[src/rtl/alu_arb_pkg.sv]
// Shared types and constants for the two-requester ALU arbiter.
// State encoding, default widths and requester IDs live here.
package alu_arb_pkg;

    localparam int unsigned DEF_DATA_W = 8;
    localparam int unsigned DEF_OP_W   = 4;

    typedef enum logic [1:0] {
        ST_IDLE = 2'd0,
        ST_EXEC = 2'd1,
        ST_RESP = 2'd2
    } state_t;

    localparam logic REQ_PIPE = 1'b0;
    localparam logic REQ_AUX  = 1'b1;

    function automatic logic [1:0] id_to_onehot(input logic id);
        return id ? 2'b10 : 2'b01;
    endfunction

endpackage

[src/rtl/alu_arbiter_rr_arb2.sv]
// Combinational 2-way round-robin picker with optional ownership lock.
// i_prio names the requester that wins when both are valid.
module rr_arb2
    import alu_arb_pkg::*;
(
    input  logic [1:0] i_valid,
    input  logic       i_prio,
    input  logic       i_lock_en,
    input  logic       i_lock_owner,
    output logic [1:0] o_gnt
);

    // A held lock masks out the other requester entirely.
    always_comb begin
        o_gnt = 2'b00;
        if (i_lock_en) begin
            o_gnt = i_valid & id_to_onehot(i_lock_owner);
        end else if (&i_valid) begin
            o_gnt = id_to_onehot(i_prio);
        end else begin
            o_gnt = i_valid;
        end
    end

endmodule

[src/rtl/alu_arbiter.sv]
// Shares one ALU and its N/Z flag registers between pipeline and aux requesters.
// Optional ownership lock enabled by defining ALU_ARB_LOCK_EN.
module alu_arbiter
    import alu_arb_pkg::*;
#(
    parameter int unsigned DATA_W = DEF_DATA_W,
    parameter int unsigned OP_W   = DEF_OP_W
) (
    input  logic              clk,
    input  logic              rst,
    input  logic [1:0]        req_valid,
    output logic [1:0]        req_ready,
    input  logic [OP_W-1:0]   req_op0,
    input  logic [OP_W-1:0]   req_op1,
    input  logic [DATA_W-1:0] req_a0,
    input  logic [DATA_W-1:0] req_a1,
    input  logic [DATA_W-1:0] req_b0,
    input  logic [DATA_W-1:0] req_b1,
    input  logic [1:0]        req_fwe,
`ifdef ALU_ARB_LOCK_EN
    input  logic [1:0]        req_lock,
`endif
    output logic [DATA_W-1:0] alu_a,
    output logic [DATA_W-1:0] alu_b,
    output logic [OP_W-1:0]   alu_op,
    input  logic [DATA_W-1:0] alu_res,
    input  logic              alu_n,
    input  logic              alu_z,
    output logic              nfcr,
    output logic              zfcr,
    output logic              rsp_valid,
    input  logic              rsp_ready,
    output logic              rsp_id,
    output logic [DATA_W-1:0] rsp_data,
    output logic              rsp_n,
    output logic              rsp_z
);

    state_t              r_state;
    state_t              w_state_nxt;
    logic                r_rr_ptr;
    logic [1:0]          w_gnt;
    logic [1:0]          w_ready;
    logic                w_accept;
    logic                w_rsp_hs;
    logic                w_gnt_id;
    logic                w_lock_en;
    logic                w_lock_owner;

    logic [DATA_W-1:0]   r_a;
    logic [DATA_W-1:0]   r_b;
    logic [OP_W-1:0]     r_op;
    logic                r_id;
    logic                r_fcr;
    logic                r_rsp_valid;
    logic [DATA_W-1:0]   r_rsp_data;
    logic                r_rsp_n;
    logic                r_rsp_z;

    rr_arb2 u_rr_arb2 (
        .i_valid      (req_valid),
        .i_prio       (r_rr_ptr),
        .i_lock_en    (w_lock_en),
        .i_lock_owner (w_lock_owner),
        .o_gnt        (w_gnt)
    );

    assign w_gnt_id = w_gnt[REQ_AUX];
    assign w_accept = |w_ready;

`ifdef ALU_ARB_LOCK_EN
    logic r_lock_en;
    logic r_lock_owner;

    // Lock state is refreshed on every grant from the winner's lock bit.
    always_ff @(posedge clk or negedge rst) begin
        if (!rst) begin
            r_lock_en    <= 1'b0;
            r_lock_owner <= REQ_PIPE;
        end else if (w_accept) begin
            r_lock_en    <= req_lock[w_gnt_id];
            r_lock_owner <= w_gnt_id;
        end
    end

    assign w_lock_en    = r_lock_en;
    assign w_lock_owner = r_lock_owner;
`else
    assign w_lock_en    = 1'b0;
    assign w_lock_owner = REQ_PIPE;
`endif

    always_ff @(posedge clk or negedge rst) begin
        if (!rst) begin
            r_state <= ST_IDLE;
        end else begin
            r_state <= w_state_nxt;
        end
    end

    always_comb begin
        w_state_nxt = r_state;
        case (r_state)
            ST_IDLE: if (w_accept) w_state_nxt = ST_EXEC;
            ST_EXEC: w_state_nxt = ST_RESP;
            ST_RESP: if (w_rsp_hs) w_state_nxt = ST_IDLE;
            default: w_state_nxt = ST_IDLE;
        endcase
    end

    // Ready is gated by reset so nothing is offered while the block is held.
    always_comb begin
        w_ready  = 2'b00;
        w_rsp_hs = r_rsp_valid & rsp_ready;
        if ((r_state == ST_IDLE) && rst) begin
            w_ready = w_gnt;
        end
    end

    always_ff @(posedge clk or negedge rst) begin
        if (!rst) begin
            r_rr_ptr    <= REQ_PIPE;
            r_a         <= '0;
            r_b         <= '0;
            r_op        <= '0;
            r_id        <= REQ_PIPE;
            r_fcr       <= 1'b0;
            r_rsp_valid <= 1'b0;
            r_rsp_data  <= '0;
            r_rsp_n     <= 1'b0;
            r_rsp_z     <= 1'b0;
        end else begin
            r_fcr <= 1'b0;
            if (w_accept) begin
                r_a      <= w_gnt_id ? req_a1  : req_a0;
                r_b      <= w_gnt_id ? req_b1  : req_b0;
                r_op     <= w_gnt_id ? req_op1 : req_op0;
                r_fcr    <= req_fwe[w_gnt_id];
                r_id     <= w_gnt_id;
                r_rr_ptr <= ~w_gnt_id;
            end
            if (r_state == ST_EXEC) begin
                r_rsp_data  <= alu_res;
                r_rsp_n     <= alu_n;
                r_rsp_z     <= alu_z;
                r_rsp_valid <= 1'b1;
            end else if (w_rsp_hs) begin
                r_rsp_valid <= 1'b0;
            end
        end
    end

    assign req_ready = w_ready;
    assign alu_a     = r_a;
    assign alu_b     = r_b;
    assign alu_op    = r_op;
    assign nfcr      = r_fcr;
    assign zfcr      = r_fcr;
    assign rsp_valid = r_rsp_valid;
    assign rsp_id    = r_id;
    assign rsp_data  = r_rsp_data;
    assign rsp_n     = r_rsp_n;
    assign rsp_z     = r_rsp_z;

endmodule

[config.mk]
export PLATFORM = ihp-sg13g2
export DESIGN_NAME = alu_arbiter
export DESIGN_NICKNAME = d
export VERILOG_FILES = /design/src/rtl/alu_arb_pkg.sv /design/src/rtl/alu_arbiter_rr_arb2.sv /design/src/rtl/alu_arbiter.sv
export SDC_FILE = /design/constraint.sdc
export NUM_CORES = 1
export LEC_CHECK = 0
export ABC_AREA = 1
export CORE_ASPECT_RATIO = 0.6
export CORE_MARGIN = 30
export CORE_UTILIZATION = 37
export CTS_CLUSTER_SIZE = 5
export DETAILED_ROUTE_END_ITERATION = 10
export DONT_BUFFER_PORTS = 1
export SETUP_SLACK_MARGIN = 0.02
export SLEW_MARGIN = 10
export SYNTH_ARGS = -nofsm -noshare
export SYNTH_HDL_FRONTEND = slang
export SYNTH_SLANG_ARGS = --single-unit
[constraint.sdc]
create_clock -name clk -period 0.9 [get_ports clk]
set_input_delay 0.135 -clock clk [delete_from_list [all_inputs] [get_ports clk]]
set_output_delay 0.135 -clock clk [all_outputs]
set_load 0.01 [all_outputs]
==> impl_results.md, run 1 <==
- Outcome: finished with violations
- Violated checks: negative setup slack
- Min cycle time layout: 0.971 ns
- Register area: 0.00177 mm^2
- CP Class: flop to flop
- Vias per cell: 5.75
- Worst-margin pin slew: ~0.18 ns
- Layout cell share with drive strength beyond 1: 28.9%
- Root Buffer: buf_4
- Initial antenna violation count: 0
- Remaining DRCs: 0
- Final Worst Setup Slack: -0.0711 ns
- Drt wl/cell: between 30 and 40 um
- Yosys reg bits: 36
- Max Root-Sink Buffers: 2
- Yosys top cell area share: 53.1%
- Final period util: 108%
- Crit Path Max Fanout: 8
- Syn Nets: ~260
- Die W: 182 um
- Post-Synthesis Cells: ~200
- Diodes inserted: 0
- Core ar.: 0.00876 mm^2
- Worst min path class: input port to asynchronous set/reset pin
- Slew Viols, Final: 0
- GRT overflow: 0
- Area Growth Syn to Fin: 16.0%
- Clock skew: 0.00503 ns
- Avg Inst Size Synth: about 16 um^2
- Synth warnings: 1
- Maxcap violations: 0
- Drt total wl: 8730 um
- Worst r2r dst: alu_op[2]
- DRT iter0 DRCs: 40
- Die Ht: 133 um
- Placed standard-cell area: 0.00345 mm^2
- Worst r2r src: r_state[0]
- Clk slew on worst S/H paths: 0.04 ns
- # Taps: 0
- Sequential fraction of the synthesis area: 53.1%
- Power per cell area: 1530 mW/mm^2
- Total negative slack: -1.35 ns
- GR Util All Layers: under 10%
- Final Hold Fails: 0
- CP Launch Type: flop
- Worst Reg-to-Reg Cells: 8
- Vias in the first global route: 1541
- Final nets: a little under 300
- Final Cell Area: 0.00385 mm^2
- Multi-input gate area: 0.00140 mm^2
- Netlist cell types: 16
- Synth area leaders: dfrbpq_1 (53%), nand2_1 (14%), nand3_1 (11%)
- Die area: 0.0243 mm^2
- H-tree depth: 3
- VDD IR-drop max: between 40000 and 50000 uV
- Critical path required time: 1.01 ns
- GP Congestion: between 0.5 and 0.6
- Cell area after synthesis: approximately 0.0033 mm^2
- Drt first pass iters: 3
- Yosys top cell by area: dfrbpq_1
- Num CTS Buffers: 9
- RSZ-0062 raised after global routing: yes
- R2R Setup Slk: -0.07 ns
- Starting Density: between 30 and 40%
- CP arrival: 1.08 ns
- Fmax: 1030 MHz
- Hpwl dp: 6990 um
- Setup violators final: 23
- Pre-CTS setup slack: -0.0145 ns
- Fill cells: 529
- Max-fanout violation count: 0
- Post-route ant nets: 0
- Element type at the critical path end: flop
- I/O pins: 93
- First-pass GRT wire length: 12700 um
- Slew HR: between 90% and 100%
- Largest net degree at the start of global routing: 38
- Worst skew pair latency: around 0.23 ns
- CTS tree: done
- Vias post-DR: 1374
- TritonCTS Sinks: 36
- IO Port Bufs: 0
- Site row count: 19
- P_leak: approximately 330 nW
-- repair_timing --
item,CTS,global route
gates resized for setup,16,15
hold buffers,1,1
pin swaps,4,1
endpoints found under the setup margin,22,25
setup buffers,10,0
endpoints found under the hold margin,1,1
-- per-stage QoR --
| step | cells | utilization (%) | power, mW | hold WS [ns] |
|---|---|---|---|---|
| 2_1_floorplan | 204 | - | 4.51 | 0.209 |
| 3_3_place_gp | 214 | 39.4 | 4.99 | 0.212 |
| 3_5_place_dp | 214 | 39.4 | 5.02 | 0.213 |
| 4_1_cts | 238 | 43.1 | 5.91 | 0.0227 |
| 5_1_grt | 239 | 43.9 | 6.27 | 0.00194 |
| 6_report | 239 | 43.9 | 5.89 | 0.00845 |
-- worst max path at each step --
stage / cells after the start / endpoint / startpoint
detailed placement: 7 / alu_a[5] / r_rr_ptr
global route: 8 / alu_b[0] / r_state[0]
finish: 8 / alu_op[2] / r_state[0]
floorplan: 6 / alu_a[0] / r_state[0]
CTS: 8 / alu_op[1] / r_state[0]
global placement: 6 / alu_op[2] / r_state[0]
-- worst max-delay path, cell delays in order, from the launching register on --
cell,delay (ns)
dfrbpq_2,0.19
nor3_2,0.12
buf_1,0.10
nand2_2,0.07
buf_2,0.10
nand2_2,0.08
buf_8,0.11
nand2_2,0.05
nand2_2,0.03
-- sequential cells by signal, summed over array words and instances (netlist names) --
name	count
alu_a	8
rsp_data	8
alu_op	4
rsp_n	1
alu_b	8
rsp_z	1
nfcr	1
r_state	2
rsp_valid	1
r_rr_ptr	1
rsp_id	1
-- Yosys cell counts --
| cell | n |
|---|---|
| nand3b_1 | 1 |
| inv_1 | 7 |
| nand3_1 | 40 |
| a21oi_1 | 2 |
| mux2_1 | 10 |
| a21o_1 | 1 |
| buf_1 | 5 |
| buf_8 | 2 |
| dfrbpq_1 | 36 |
| o21ai_1 | 2 |
| nor3_2 | 1 |
| nand2_2 | 24 |
| nand2_1 | 65 |
| nand2b_1 | 1 |
| buf_4 | 1 |
| buf_2 | 6 |
-- layout make-up --
cell class	count	area share (%)
sequential	36	45.9
multi-input combinational	147	36.3
timing repair buffer	36	12.4
clock buffer	9	3.39
inverter	7	1.46
clock inverter	4	0.566
-- cells in the final DEF (no fill, tap or decap) --
cell / instances
dfrbpq_1: 34
buf_1: 11
a21o_1: 1
a21oi_1: 1
nand3_1: 40
nor3_2: 1
buf_2: 11
nand2_2: 31
inv_8: 1
nand2_1: 58
nand2b_1: 1
buf_8: 10
dfrbpq_2: 2
inv_4: 1
a21oi_2: 1
dlygate4sd3_1: 2
o21ai_1: 2
inv_1: 9
nand3b_1: 1
buf_4: 11
mux2_1: 10
-- report_power, final --
group          switching, mW  internal [mW]  total (mW)
combinational          0.662          0.767        1.43
sequential             0.515           3.19        3.71
clock                  0.375          0.379       0.755
-- logic make-up after synthesis --
group | Yosys count | synth area share (%)
DFF | 36 | 53.1
and+or+nand+nor | 132 | 34.2
buffers and inverters | 21 | 5.74
muxes | 10 | 5.47
AOI/OAI and AO/OA | 5 | 1.48
-- layer usage --
metal	global-route usage [%]	wire [um]	vias to the layer above	share of wire, %
Metal4	0	11	0	0.13
Metal5	0	0	-	0
Metal2	11.7	4580	612	52
Metal3	8.53	4150	4	47
Metal1	-	-	758	-
(Power assumes the default switching activity.)
==> inputs of run 2 (changes only) <==
--- a/config.mk
+++ b/config.mk
@@ -12,6 +12,7 @@
 export CTS_CLUSTER_SIZE = 5
 export DETAILED_ROUTE_END_ITERATION = 10
 export DONT_BUFFER_PORTS = 1
+export MAX_ROUTING_LAYER = Metal4
 export SETUP_SLACK_MARGIN = 0.02
 export SLEW_MARGIN = 10
 export SYNTH_ARGS = -nofsm -noshare
==> run 2 against run 1 <==
Effect of this change: the run still ends with negative setup slack unresolved; non-clock buffer count down 1; core utilization decreased by 0.19 points; power is 0.11% lower; via count decreased by 0.29%; global-route usage rose by 1.9 points; clock skew decreased by 0.00062 ns; hold slack gained 0.0013 ns; maximum frequency down 0.33%; critical path depth did not move; clock power down 0.9%; sequential share of layout area rose by 0.20 points; combinational power hardly changed; critical endpoint unchanged; largest cell class unchanged; largest power group unchanged.
==> impl_results.md, run 2 (synthesis results as in run 1) <==
- Drt total wl: 8710 um
- H-tree depth: 3
- Switching part of the total power: 26.3%
- Element type at the critical path end: flop
- Worst-margin pin slew: 0.171 ns
- Placed Cells: 214
- IO Port Bufs: 0
- Hpwl dp: 6990 um
- Clk pwr share: 12.7%
- Final period util: 108%
- Drt first pass iters: 4
- CP Class: flop to flop
- Crit Path Max Fanout: 8
- RSZ-0062 raised after global routing: yes
- Max-fanout violation count: 0
- Max Root-Sink Buffers: 2
- Vias in the first global route: 1550
- Power per cell area: about 1500 mW/mm^2
- GP Congestion: just under 0.7
- Internal power: 4.34 mW
- Area Growth Syn to Fin: 15.5%
- Drt wl/cell: 36.6 um
- Combinational Power Share: approximately 24%
- Vias post-DR: 1370
- Clk slew on worst S/H paths: 0.04 ns
- Critical path's top delay family: simple AND/OR/NAND/NOR gates
- Metal2 wire length: 4620 um
- Finished Layout Cells: about 240
- Num CTS Buffers: 9
- Register area: about 0.0018 mm^2
- Commonest non-fill, non-tap cell in the layout: nand2_1
- Post-route ant nets: 0
- VDD IR-drop max: 49400 uV
- Die area: 0.0243 mm^2
- GRT overflow: 0
- Root Buffer: buf_4
- First-pass GRT wire length: around 13000 um
- NetSw: 1.55 mW
- Critical path required time: 1.01 ns
- Initial antenna violation count: 0
- Worst r2r src: r_state[0]
- Die Ht: 133 um
- P_leak: 332 nW
- Setup violators final: 23
- Final nets: 293
- CP max stage cell: dfrbpq_2
- Remaining DRCs: 0
- Layout cell share with drive strength beyond 1: between 20% and 30%
- GR Util All Layers: 6.89%
- Diodes inserted: 0
- TritonCTS Sinks: 36
- Crit-path cells: nor3_2 > buf_1 > nand2_2 > buf_2 > nand2_2 > buf_8 > nand2_2 > nand2_2
- DRT iter0 DRCs: 56
- CP arrival: about 1.1 ns
- Min cycle time layout: 0.974 ns
- CP dominant cell by count: nand2_2
- Reg power frac: a little over three fifths
- Slew HR: 93.2%
- Worst skew pair latency: 0.22 ns
- Maxcap violations: 0
- Fill cells: 529
- Largest net degree at the start of global routing: 38
- Core ar.: around 0.009 mm^2
- Delay of the slowest critical-path stage: ~0.19 ns
- Fmax: between 1000 and 1500 MHz
- Metal3 wire len: 4070 um
- Outcome: finished with violations
- Slew Viols, Final: 0
- # Taps: 0
- Vias per cell: 5.76
- Total negative slack: -1.43 ns
- Final Worst Setup Slack: -0.0743 ns
- Most frequent cells in the layout: nand2_1 (58), nand3_1 (40), dfrbpq_1 (34)
- CP Launch Type: flop
- Site row count: 19
- I/O pins: 93
- CTS tree: done
- Clock skew: about 0.0044 ns
- Final Hold Fails: 0
- Violated checks: negative setup slack
- CP Buf/Inv Count: 3
- Multi-input gate area: 0.00140 mm^2
- Worst setup path startpoint: r_state[0]
- Metal4 WL: 20 um
- Worst min path class: input port to asynchronous set/reset pin
- Die W: 182 um
- Starting Density: 37.9%
- Hold WS: 0.00975 ns
==> run 2: changes by cell type in the layout (fill, tap and decap cells not counted), sizes merged <==
cell / previous run / this run
dlygate4sd3: 2 / 1
==> run 2: through the flow <==
step	power, mW	area, um^2	util [%]	setup WS (ns)
after floorplan	4.51	3320	-	0.139
after global placement	4.99	3450	39.4	0.0229
after detailed placement	5.02	3450	39.4	-0.0145
after CTS	5.91	3770	43.1	-0.0783
after global routing	6.26	3830	43.8	-0.153
final	5.88	3830	43.8	-0.0743
==> run 2: final timing paths <==
check	cells after the start	slack, ns	endpoint
setup / recovery	8	-0.07	alu_op[2]
hold / removal	0	0.01	alu_b[3]
setup reg to reg	8	-0.07	alu_op[2]
hold reg to reg	2	0.32	r_state[1]
max in group asynchronous	0	0.86	alu_a[2]
min in group clk	2	0.03	nfcr
==> run 2: power by group through the flow <==
stage,sequential (mW),clock (mW),combinational (mW)
floorplan,3.54,0,0.972
global placement,3.78,0,1.21
detailed placement,3.78,0,1.24
CTS,3.77,0.774,1.36
global route,3.82,0.844,1.59
finish,3.71,0.748,1.43
==> run 2: final cells by class <==
| class | count | share of cell area (%) |
|---|---|---|
| clock buffers | 9 | 3.41 |
| clock inverters | 4 | 0.568 |
| inverters | 7 | 1.47 |
| multi-input cells | 147 | 36.4 |
| flip-flops and latches | 36 | 46.1 |
| repair buffers | 35 | 12.0 |
==> run 2: repair_timing <==
item                       4_1_cts  5_1_grt
pin swaps                        4        1
setup buffers                   10        0
hold endpoints to repair         1        0
setup endpoints to repair       22       25
gates resized for setup         16       15
hold buffers                     1        0
==> run 2: routing by layer <==
layer	GRT usage (%)	vias up	part of all wire [%]
Metal3	8.47	10	47
Metal1	-	758	-
Metal5	-	-	0
Metal2	11.7	602	53
Metal4	0	0	0.23
==> run 2: worst reg2reg max path: cells and delay by family (launching register included) <==
family	cells	stage delay, ns
and+or+nand+nor	5	0.36
buffers and inverters	3	0.31
DFF	1	0.19
==> inputs of run 3 (changes only) <==
--- a/config.mk
+++ b/config.mk
@@ -5,7 +5,6 @@
 export SDC_FILE = /design/constraint.sdc
 export NUM_CORES = 1
 export LEC_CHECK = 0
-export ABC_AREA = 1
 export CORE_ASPECT_RATIO = 0.6
 export CORE_MARGIN = 30
 export CORE_UTILIZATION = 37
==> run 3 against run 2 <==
Effect of this change: the run still ends with negative setup slack unresolved; non-clock buffer count did not move; global-route usage decreased by 0.27 points; worst setup slack better by 0.011 ns; sequential cell count unchanged; cell count shrank 17%; clock power up 2%; hold slack improved by 0.0056 ns; via count is 1.2% lower; power is 51% lower; first-iteration DRC count is 1.8% lower; critical path type is now flop to output pin; highest routed layer unchanged.
==> impl_results.md, run 3 <==
- Outcome: finished with violations
- Violated checks: negative setup slack
- CP Class: flop to output pin
- GR Util All Layers: under 10%
- TritonCTS Sinks: 36
- Final Worst Setup Slack: -0.0632 ns
- Post-Synthesis Cells: approximately 160
- Largest net degree at the start of global routing: 39
- Avg Inst Size Synth: about 19 um^2
- Total negative slack: -0.283 ns
- Worst r2r src: r_state[0]
- Final nets: approximately 250
- Die W: 177 um
- Final Cell Area: 0.00355 mm^2
- Reg power frac: a little over two thirds
- IO Port Bufs: 0
- Drt wl/cell: 43.1 um
- Sequential fraction of the synthesis area: just under 60%
- Worst skew pair latency: 0.22 ns
- Synth area leaders: dfrbpq_1 (58%), nand3b_1 (8.3%), a22oi_1 (7.1%)
- Cell area after synthesis: 0.00306 mm^2
- DRT iter0 DRCs: 55
- Worst Reg-to-Reg Cells: 8
- Hold WS: around 0.015 ns
- P_leak: about 300 nW
- Fmax: 1040 MHz
- GP Congestion: 0.722
- CP max stage cell: dfrbpq_2
- Worst-margin pin slew: 0.170 ns
- Netlist cell types: 21
- I/O pins: 93
- Min cycle time layout: 0.963 ns
- Initial antenna violation count: 0
- CP arrival: roughly 0.83 ns
- Synth cell count leaders: dfrbpq_1 (36), inv_1 (22), o21ai_1 (21), a22oi_1 (20), nand3b_1 (20)
- Synth warnings: 1
- GRT overflow: 0
- Die area: 0.0231 mm^2
- Most frequent cells in the layout: dfrbpq_1 (33), inv_1 (25), o21ai_1 (21)
- Vias in the first global route: 1390
- Vias post-DR: 1353
- Syn Nets: roughly 220
- Clk pwr share: 26.6%
- Final period util: 107%
- Maxcap violations: 0
- Worst setup path startpoint: r_state[0]
- Starting Density: about two fifths
- Crit-path cells: nor2_2 > and2_2 > buf_8 > and3_2
- Diodes inserted: 0
- Remaining DRCs: 0
- Max-fanout violation count: 0
- R2R Setup Slk: -0.06 ns
- Delay of the slowest critical-path stage: about 0.19 ns
- Setup violators final: 13
- CP Launch Type: flop
- Worst r2r dst: r_rr_ptr
- NetSw: 0.417 mW
- Layout cell share with drive strength beyond 1: between 20% and 30%
- First-pass GRT wire length: 11600 um
- VDD IR-drop max: ~10000 uV
- Root Buffer: buf_4
- Commonest non-fill, non-tap cell in the layout: dfrbpq_1
- Internal power: 2.45 mW
- Num CTS Buffers: 9
- Pre-CTS setup slack: -0.0262 ns
- Hpwl dp: approximately 6600 um
- Critical path required time: approximately 0.76 ns
- Site row count: 18
- Critical path's top delay family: simple AND/OR/NAND/NOR gates
- Slew Viols, Final: 0
- Clock skew: 0.00627 ns
- CP Buf/Inv Count: 1
- RSZ-0062 raised after global routing: yes
- Drt first pass iters: 5
- Final Hold Fails: 0
- Yosys top cell by area: dfrbpq_1
- Core ar.: 0.00794 mm^2
- H-tree depth: 3
- Drt total wl: 8540 um
- Placed standard-cell area: between 0.003 and 0.004 mm^2
- Max Root-Sink Buffers: 2
- Slew HR: 93.2%
- Top-count cell post-synth: dfrbpq_1
- Crit Path Max Fanout: 2
- Element type at the critical path end: output pin
- Die Ht: between 100 and 150 um
- CTS tree: done
- Clk slew on worst S/H paths: 0.04 ns
- Post-route ant nets: 0
- Yosys reg bits: 36
- Worst min path class: input port to asynchronous set/reset pin
- Area Growth Syn to Fin: 16.1%
- Switching part of the total power: 14.5%
- Predominant post-synthesis flop cell: dfrbpq_1
- Combinational Power Share: approximately 2.8%
- Power per cell area: 808 mW/mm^2
- Core Util, Final: 44.7%
- Vias per cell: around 7
- Yosys top cell area share: 57.7%
- # Taps: 0
==> run 3: cell types whose count changed after synthesis, moves of 2 or more <==
cell / previous run / this run
a21oi_1: 2 / 5
a22oi_1: 0 / 20
buf_1: 5 / 9
buf_2: 6 / 2
inv_1: 7 / 22
nand2_1: 65 / 3
nand2_2: 24 / 0
nand2b_1: 1 / 3
nand3_1: 40 / 2
nand3b_1: 1 / 20
nor2_1: 0 / 2
o21ai_1: 2 / 21
==> run 3: what timing repair did <==
item / 4_1_cts / 5_1_grt
hold buffers: 0 / 1
endpoints found under the setup margin: 22 / 35
resized for setup: 12 / 10
hold endpoints to repair: 0 / 2
setup buffers: 12 / 1
pin swaps: 16 / 12
==> run 3: metal layers <==
layer | wire length, um | GRT usage [%]
Metal2 | 3990 | 10.2
Metal4 | 126 | 0
Metal5 | 0 | -
Metal3 | 4420 | 9.08
==> run 3: cells by family after synthesis <==
group	after synthesis	share of synthesized area, %
AOI/OAI and AO/OA	46	14.8
DFF	36	57.7
and+or+nand+nor	36	13.1
buffers and inverters	36	8.37
muxes	10	5.94
==> run 3: layout make-up <==
type | instances | area (um^2)
clock inverters | 4 | 21.8
fillers | 451 | 4390
inverters | 22 | 122
clock buffers | 9 | 131
multi-input cells | 92 | 1060
repair buffers | 35 | 446
flip-flops and latches | 36 | 1770
==> run 3: how the worst max path moves through the flow <==
stage,cells past startpoint,slack [ns],end
after floorplan,3,0.10,rsp_data[0]
after global placement,4,0.03,rsp_data[4]
after detailed placement,5,-0.03,alu_b[5]
after CTS,4,-0.08,req_ready[0]
after global routing,4,-0.13,req_ready[0]
final,4,-0.06,req_ready[0]
==> run 3: through the flow <==
stage	std cells	power (mW)
2_1_floorplan	164	2.11
3_3_place_gp	172	2.11
3_5_place_dp	172	2.11
6_report	198	2.87
4_1_cts	197	2.89
5_1_grt	198	2.96
==> run 3: power groups by stage <==
| stage | clock network (mW) | logic, mW | registers (mW) |
|---|---|---|---|
| after floorplan | 0 | 0.0628 | 2.05 |
| after global placement | 0 | 0.0663 | 2.05 |
| after detailed placement | 0 | 0.0691 | 2.05 |
| after CTS | 0.790 | 0.0748 | 2.02 |
| after global routing | 0.848 | 0.0885 | 2.02 |
| final | 0.763 | 0.0802 | 2.02 |
